**src/rtl/icache.sv**
```systemverilog
// Direct-mapped instruction cache: combinational hit, single outstanding line fill.
// Miss stalls fetch through REQ/WAIT/FILL; memory response may take any number of WAIT cycles.
module icache #(
   parameter int ADDRESS_WIDTH = 32,
   parameter int ILEN          = 32,
   parameter int LINE_WIDTH    = 128,
   parameter int NUM_LINES     = 4
) (
   input  logic                     clk,
   input  logic                     reset,
   input  logic                     req_valid_in,
   input  logic [ADDRESS_WIDTH-1:0] req_addr_in,
   output logic [ILEN-1:0]          instr_out,
   output logic                     hit_out,
   output logic                     stall_out,
   output logic                     mem_req_out,
   output logic [ADDRESS_WIDTH-1:0] mem_addr_out,
   input  logic                     mem_rsp_valid_in,
   input  logic [LINE_WIDTH-1:0]    mem_rsp_data_in
);

   localparam int OFF_W  = $clog2(LINE_WIDTH / 8);
   localparam int BYTE_W = $clog2(ILEN / 8);
   localparam int WSEL_W = OFF_W - BYTE_W;
   localparam int IDX_W  = $clog2(NUM_LINES);
   localparam int TAG_W  = ADDRESS_WIDTH - OFF_W - IDX_W;

   typedef enum logic [1:0] {S_IDLE, S_REQ, S_WAIT, S_FILL} state_e;

   state_e                   state_q, state_d;
   logic [ADDRESS_WIDTH-1:0] addr_q, addr_d;
   logic [NUM_LINES-1:0]     valid_q;
   logic [TAG_W-1:0]         tag_q  [NUM_LINES];
   logic [LINE_WIDTH-1:0]    data_q [NUM_LINES];

   logic [IDX_W-1:0]         req_idx, fill_idx;
   logic [TAG_W-1:0]         req_tag, fill_tag;
   logic [WSEL_W-1:0]        req_wsel;
   logic [LINE_WIDTH-1:0]    rd_line;
   logic [ILEN-1:0]          rd_word;
   logic                     lookup_hit;
   logic                     fill_we;
   logic                     unused_byte_bits;

   assign req_idx          = req_addr_in[OFF_W +: IDX_W];
   assign req_tag          = req_addr_in[ADDRESS_WIDTH-1 -: TAG_W];
   assign req_wsel         = req_addr_in[BYTE_W +: WSEL_W];
   assign fill_idx         = addr_q[OFF_W +: IDX_W];
   assign fill_tag         = addr_q[ADDRESS_WIDTH-1 -: TAG_W];
   assign unused_byte_bits = ^req_addr_in[BYTE_W-1:0];

   assign lookup_hit = req_valid_in && valid_q[req_idx] && (tag_q[req_idx] == req_tag);
   assign rd_line    = data_q[req_idx];
   assign rd_word    = rd_line[ILEN*req_wsel +: ILEN];
   assign fill_we    = (state_q == S_WAIT) && mem_rsp_valid_in;

   always_ff @(posedge clk) begin
      if (reset) state_q <= S_IDLE;
      else       state_q <= state_d;
   end

   always_comb begin
      state_d = state_q;
      addr_d  = addr_q;
      case (state_q)
         S_IDLE: begin
            if (req_valid_in && !lookup_hit) begin
               state_d = S_REQ;
               addr_d  = {req_addr_in[ADDRESS_WIDTH-1:OFF_W], {OFF_W{1'b0}}};
            end
         end
         S_REQ:   state_d = S_WAIT;
         S_WAIT:  if (mem_rsp_valid_in) state_d = S_FILL;
         S_FILL:  state_d = S_IDLE;
         default: state_d = S_IDLE;
      endcase
   end

   // Outputs are forced quiet while reset is held so a stale valid line cannot report a hit.
   always_comb begin
      hit_out     = 1'b0;
      mem_req_out = 1'b0;
      stall_out   = 1'b1;
      case (state_q)
         S_IDLE: begin
            hit_out   = lookup_hit && !reset;
            stall_out = req_valid_in && !lookup_hit;
         end
         S_REQ:   mem_req_out = !reset;
         default: ;
      endcase
      instr_out    = hit_out ? rd_word : '0;
      mem_addr_out = reset ? '0 : addr_q;
   end

   always_ff @(posedge clk) begin
      if (reset) begin
         valid_q <= '0;
         addr_q  <= '0;
      end else begin
         addr_q <= addr_d;
         if (fill_we) valid_q[fill_idx] <= 1'b1;
      end
   end

   // Tag and data arrays carry no reset; the valid bits alone qualify them.
   always_ff @(posedge clk) begin
      if (fill_we && !reset) begin
         tag_q[fill_idx]  <= fill_tag;
         data_q[fill_idx] <= mem_rsp_data_in;
      end
   end

endmodule

```
**config.mk**
```make
export PLATFORM = ihp-sg13g2
export DESIGN_NAME = icache
export DESIGN_NICKNAME = d
export VERILOG_FILES = /design/src/rtl/icache.sv
export SDC_FILE = /design/constraint.sdc
export NUM_CORES = 1
export LEC_CHECK = 0
export ABC_AREA = 0
export BUFFER_PORTS_ARGS = -buffer_cell sg13g2_buf_2
export CORE_ASPECT_RATIO = 0.9
export CORE_UTILIZATION = 44
export CTS_CLUSTER_DIAMETER = 40
export DETAILED_ROUTE_END_ITERATION = 8
export RECOVER_POWER = 100
export SYNTH_ARGS = -nofsm -noshare
export SYNTH_HDL_FRONTEND = slang
export SYNTH_SLANG_ARGS = --single-unit
```
**constraint.sdc**
```tcl
create_clock -name clk -period 1.9 [get_ports clk]
set_clock_uncertainty 0.1 [all_clocks]
set_input_delay 0.095 -clock clk [delete_from_list [all_inputs] [get_ports clk]]
set_output_delay 0.095 -clock clk [all_outputs]
set_load 0.005 [all_outputs]
```
==> results.json, run 1 <==
{
  "status": "complete, but fails checks",
  "violations": "max-fanout violations, negative setup slack",
  "clkPwrFrac": 0.449,
  "start_kind": "register",
  "timing.rr.end": "tag_q[0][16]",
  "hold_path.class": "input pin to register",
  "slew_viol_final": 0,
  "gp_congestion": 0.4889,
  "seqCellArea_sq_mm": 0.03185,
  "rsz0062_at_grt": "yes",
  "r2r_slack_ns": -0.16,
  "drv_fanout": 1,
  "die_y_microns": 369.0,
  "synth_top_area_share": 0.5837,
  "crit_arrival_ns": 2.02,
  "start_util": 0.4426,
  "ys.flop_type": "dfrbpq_1",
  "worstPathCellList": "mux4_1, xor2_1, nor2_1, and4_1, nand4_1, nor4_2, nand3b_1, buf_4, buf_16, buf_16, nor2b_2, buf_2",
  "io_buffers": 224,
  "synth_most_common_cell": "mux2_1",
  "seqPwrFrac": 0.479,
  "dr.pass1.iters": 4,
  "netlist_instances": 1871,
  "power_density_mw_per_mm2": 612.3,
  "leakagePower_nw": 3728,
  "cts_buffer_depth": 4,
  "fmax_mhz": 451.9,
  "required_ns": 1.70,
  "hold_violations": 0,
  "grt_antenna_before_repair": 0,
  "overflow": 0,
  "synthToLayoutAreaGrowth_pct": 36.81,
  "drv_cap": 0,
  "drtAntennaViolNets": 0,
  "cpPeakStageDelay_ns": 0.19,
  "nNetsFinal": 3376,
  "critical_path_class": "register to primary output",
  "cts.clk_slew.worst_paths_ns": 0.02,
  "cts_htree_levels": 5,
  "grt_use_metal4": 0.0005016,
  "hold_depth": 4,
  "multi_input_area_sq_mm": 0.02085,
  "path_common_cell": "buf_16",
  "grt_use_metal2": 0.2106,
  "vdd_drop_max_mv": 10.34,
  "min-delay-start": "req_addr_in[4]",
  "drt_iter0_drc": 676,
  "io_pins": 231,
  "r2r-start": "state_q[1]",
  "die_w_microns": 406.2,
  "fin_crit_ns": 2.213,
  "total_power_w": 0.04570,
  "fill_cells": 5621,
  "grt_max_degree": 17,
  "setup_viol": 226,
  "p_switching_w": 0.007327,
  "cts-root-buf": "buf_16",
  "sw_frac_of_total": 0.1603,
  "stdcell_count": 3296,
  "cts_sinks": 650,
  "worst_pin_slew_ns": 0.5962,
  "power_frac_comb": 0.072,
  "clk_latency_ns": 0.43,
  "fin_area_sq_mm": 0.07463,
  "drc": 0,
  "dp_cells": 2820,
  "synth.ff_latch_count": 650,
  "min_to": "addr_q[4]",
  "synth_area_leaders": "dfrbpq_1, mux2_1, mux4_1",
  "busiest_layer": "Metal2",
  "cp-end-kind": "primary output",
  "tap_cells": 0,
  "ys_warn_count": 1,
  "slew-limit-headroom": 0.7622,
  "die-area_sq_mm": 0.1499,
  "drive_gt1_frac": 0.1693,
  "vias_per_cell": 5.552,
  "r2r_cells": 8,
  "grtUsagemetal3": 0.1484,
  "synth_cell_types": 33,
  "avgSynthCellArea_sq_um": 29.16,
  "cts_buffers": 174,
  "vias": 18300,
  "seq_area_frac_synth": 0.5837,
  "synth.cell_area_sq_mm": 0.05455,
  "pre_cts_ws_ns": -0.2023,
  "grt_pass1_wl_microns": 156400,
  "synthTopCellsByCount": "mux2_1, dfrbpq_1, mux4_1",
  "drt-total-wl_microns": 104100,
  "finalWorstSetupSlack_ns": -0.3129,
  "path_max_fanout": 8,
  "num_rows": 88,
  "core_sq_mm": 0.1233,
  "grt_pass1_vias": 20760,
  "track_usage": 0.08855,
  "dpl_cell_area_sq_mm": 0.06211,
  "finalCritPeriodShare": 1.165,
  "tritoncts": "done",
  "cpMaxStageDelayCell": "mux4_1",
  "intPower_w": 0.03837,
  "synth_top_cell_by_area": "dfrbpq_1",
  "hpwl_microns": 76690,
  "antenna_cells": 0,
  "avgRoutedWirePerCell_microns": 31.58
}
## what timing repair did
action                                  in CTS  in global routing
hold buffers                               158                 47
setup buffers                                9                  3
endpoints found under the setup margin      34                 81
cloned                                       0                  0
hold endpoints to repair                   540                168
pin swaps                                   10                  4
resized for setup                           13                 11
## through the flow
step	setup TNS [ns]	hold slack [ns]	utilization
3_3_place_gp	-8.975	0.1862	0.5039
2_1_floorplan	0	0.1242	-
5_1_grt	-67.43	0.001442	0.6055
4_1_cts	-10.64	0.05365	0.6009
6_report	-23.88	0.1253	0.6055
3_5_place_dp	-8.822	0.1951	0.5039
## registers in the layout (all words and copies together), names as in the netlist
register  count
valid_q       4
addr_q       28
data_q      512
tag_q       104
state_q       2
## layout make-up
type | count | area share
clock inverter | 56 | 0.004935
clock buffer | 204 | 0.1182
multi-input combinational | 1035 | 0.2793
sequential | 650 | 0.4267
inverter | 18 | 0.001313
timing repair buffer | 679 | 0.1060
tie | 654 | 0.06360
## cells in the final DEF (no fill, tap or decap), drive strengths merged
cell type    synthesis  final
xnor2               10     10
tiehi                1    650
nand2b              11     11
tielo                1      4
nand4                4      4
and4                 1      1
nor3                 1      1
dlygate4sd3          0    205
and3                 1      1
xor2                 8      8
a21oi                5      5
nand2                6      6
a22oi                8      8
or4                  1      1
mux2               670    670
nand3                2      2
inv                 18     74
a221oi               4      4
nor4                 5      5
or2                  2      2
mux4               175    175
o21ai                8      8
nor2                20     20
nand3b               1      1
nor2b               87     87
and2                 5      5
dfrbpq             650    650
buf                166    678
## worst max-delay path by stage
stage	to	from	slack [ns]	cells past startpoint
2_1_floorplan	addr_q[11]	req_addr_in[4]	0.22	11
3_3_place_gp	instr_out[16]	req_addr_in[4]	-0.20	12
3_5_place_dp	instr_out[15]	req_addr_in[4]	-0.20	12
4_1_cts	instr_out[15]	tag_q[3][16]	-0.34	12
5_1_grt	instr_out[17]	tag_q[2][13]	-0.58	10
6_report	instr_out[17]	tag_q[2][16]	-0.31	12
## cell families after synthesis
group | synth area share
simple gates | 0.02714
mux | 0.3451
xor+xnor | 0.004789
other cells | 0.0002661
buf+inv | 0.03416
flops | 0.5837
compound gates | 0.004817
## power groups by stage
stage	Clock (W)	Combinational (W)	Sequential [W]
floorplan	0	0.00240	0.0217
CTS	0.0206	0.00324	0.0219
global route	0.0213	0.00356	0.0220
global placement	0	0.00295	0.0220
finish	0.0205	0.00330	0.0219
detailed placement	0	0.00299	0.0220
## critical path, delay by kind of cell (launching register included)
| family | cells | cell delay [ns] |
|---|---|---|
| buffers and inverters | 4 | 0.39 |
| multiplexers | 1 | 0.19 |
| XOR/XNOR | 1 | 0.10 |
| flip-flops | 1 | 0.18 |
| AND/OR/NAND/NOR | 6 | 0.77 |
## layer usage
metal / vias up / wire [microns]
Metal1: 9752 / -
Metal2: 8421 / 55980
Metal3: 125 / 47170
Metal4: 0 / 922
Metal5: - / 0
(Power assumes the default switching activity.)
==> run 2: changes to the inputs <==
--- a/config.mk
+++ b/config.mk
@@ -6,11 +6,11 @@
 export NUM_CORES = 1
 export LEC_CHECK = 0
 export ABC_AREA = 0
-export BUFFER_PORTS_ARGS = -buffer_cell sg13g2_buf_2
 export CORE_ASPECT_RATIO = 0.9
 export CORE_UTILIZATION = 44
 export CTS_CLUSTER_DIAMETER = 40
 export DETAILED_ROUTE_END_ITERATION = 8
+export DONT_BUFFER_PORTS = 1
 export RECOVER_POWER = 100
 export SYNTH_ARGS = -nofsm -noshare
 export SYNTH_HDL_FRONTEND = slang
==> results.json, run 2 (synthesis results as in run 1) <==
{
  "finalWorstSetupSlack_ns": -0.2612,
  "clk_latency_ns": 0.41,
  "fmax_mhz": 462.7,
  "wl_metal3_microns": 46800,
  "num_rows": 88,
  "dr.pass1.iters": 4,
  "cts_buffers": 181,
  "core_sq_mm": 0.1233,
  "die_w_microns": 406.2,
  "dr_wl_metal4_microns": 928,
  "grt_pass1_wl_microns": 153600,
  "vias_per_cell": 5.763,
  "drive_gt1_frac": 0.1260,
  "slew_viol_final": 0,
  "io_pins": 231,
  "cts_htree_levels": 5,
  "hold_depth": 2,
  "overflow": 0,
  "path_buf_inv": 4,
  "seqPwrFrac": 0.475,
  "io_buffers": 0,
  "tritoncts": "done",
  "r2r_slack_ns": -0.03,
  "fin_crit_ns": 2.161,
  "intPower_w": 0.03876,
  "start_kind": "register",
  "largest_register_ffs": 512,
  "hold_violations": 1,
  "nNetsFinal": 3049,
  "critical_path_class": "register to primary output",
  "top_register": "data_q",
  "path_common_cell": "buf_2",
  "violations": "negative hold slack, max-fanout violations, negative setup slack",
  "leakagePower_nw": 3872,
  "grt_pass1_vias": 19680,
  "sw_frac_of_total": 0.1581,
  "drv_fanout": 1,
  "cpMaxStageDelayCell": "a221oi_1",
  "drt_iter0_drc": 641,
  "cpPeakStageDelay_ns": 0.19,
  "die_y_microns": 369.0,
  "status": "complete, but fails checks",
  "metal2_length_microns": 54290,
  "die-area_sq_mm": 0.1499,
  "slew-limit-headroom": 0.8588,
  "start_util": 0.4426,
  "cts_buffer_depth": 4,
  "p_switching_w": 0.007279,
  "clkPwrFrac": 0.462,
  "avgRoutedWirePerCell_microns": 34.28,
  "power_frac_comb": 0.063,
  "hpwl_microns": 69560,
  "final_common_cell": "mux2_1",
  "final_util": 0.5823,
  "grt_antenna_before_repair": 0,
  "drtAntennaViolNets": 0,
  "tap_cells": 0,
  "reg.largest.list": "data_q: 512 flops, tag_q: 104 flops, addr_q: 28 flops",
  "worstPathCellList": "mux2_1, buf_1, a221oi_1, and4_1, nand4_1, nor4_2, nand3b_1, buf_2, buf_16, nor2b_1, buf_2",
  "required_ns": 1.70,
  "track_usage": 0.08805,
  "antenna_cells": 0,
  "setup_viol": 158,
  "worst_pin_slew_ns": 0.3540,
  "rsz0062_at_grt": "yes",
  "hold_path.class": "input pin to register",
  "vdd_drop_max_mv": 25.55,
  "drt-total-wl_microns": 102000,
  "final_cell_mix": "mux2_1, tiehi, dfrbpq_1",
  "cts.clk_slew.worst_paths_ns": 0.02,
  "cts-root-buf": "buf_16",
  "critical_path.top_delay_family": "simple AND/OR/NAND/NOR gates",
  "synthToLayoutAreaGrowth_pct": 31.57,
  "power_density_mw_per_mm2": 641.5,
  "cp-end-kind": "primary output",
  "dpl_cell_area_sq_mm": 0.05929,
  "r2r_cells": 8,
  "drc": 0,
  "cts_sinks": 650,
  "cp_num_cells": 11,
  "finalCritPeriodShare": 1.137,
  "grt_max_degree": 157,
  "gp_congestion": 0.4854,
  "path_max_fanout": 6,
  "hold_ws_ns": -0.1046,
  "vias": 17150,
  "crit_arrival_ns": 1.97,
  "fin_area_sq_mm": 0.07178,
  "drv_cap": 0
}
## run 2: cell count changes in the layout (fill, tap and decap cells not counted), sizes merged
cell | before | now
buf | 678 | 389
dlygate4sd3 | 205 | 168
inv | 74 | 80
## run 2: per-layer routing
layer	GRT usage	part of all wire	vias up
Metal5	0	0	-
Metal4	0.0001115	0.0091	0
Metal3	0.1480	0.46	114
Metal2	0.2092	0.53	7946
Metal1	-	-	9092
## run 2: final timing paths
path | startpoint | endpoint
worst min-delay path | req_addr_in[4] | addr_q[4]
worst max-delay path | tag_q[2][1] | instr_out[31]
worst min register to register | valid_q[0] | valid_q[0]
worst max register to register | state_q[0] | data_q[1][45]
## run 2: metrics by stage
step                      power, W  worst slack (ns)  hold WS (ns)  cells  TNS, ns
final                      0.04605           -0.2612       -0.1046   2976   -13.72
after CTS                  0.04621           -0.4094       0.05271   2954  -166.95
after floorplan            0.02411            0.2152        0.1242   2523        0
after detailed placement   0.02455           -0.3446        0.1185   2513   -18.87
after global placement     0.02443           -0.4257       0.09898   2513   -24.30
after global routing       0.04728           -0.5432     0.0003297   2976   -69.62
## run 2: repair_timing
| action | 4_1_cts | 5_1_grt |
|---|---|---|
| hold buffers | 158 | 10 |
| hold endpoints to repair | 551 | 23 |
| setup buffers | 11 | 2 |
| gates resized for setup | 17 | 12 |
| pin swaps | 6 | 6 |
| endpoints found under the setup margin | 61 | 134 |
## run 2: power groups by stage
stage	registers, W	clock network, W	logic, W
after floorplan	0.0217	0	0.00240
after global placement	0.0219	0	0.00251
after detailed placement	0.0220	0	0.00253
after CTS	0.0219	0.0214	0.00292
after global routing	0.0220	0.0221	0.00317
final	0.0219	0.0213	0.00289
## run 2: worst register-to-register path, delay by kind of cell (launching register included)
| kind | cells | stage delay (ns) |
|---|---|---|
| buf+inv | 3 | 0.70 |
| simple gates | 4 | 0.60 |
| flops | 1 | 0.21 |
| mux | 1 | 0.20 |
## run 2: area by class of cell
| cell class | count | area, sq um |
|---|---|---|
| fill | 5724 | 51490 |
| inverter | 18 | 97.98 |
| tie | 654 | 4746 |
| multi-input combinational | 1035 | 20850 |
| clock inverter | 62 | 444.5 |
| timing repair buffer | 345 | 4656 |
| sequential | 650 | 31850 |
| clock buffer | 212 | 9137 |
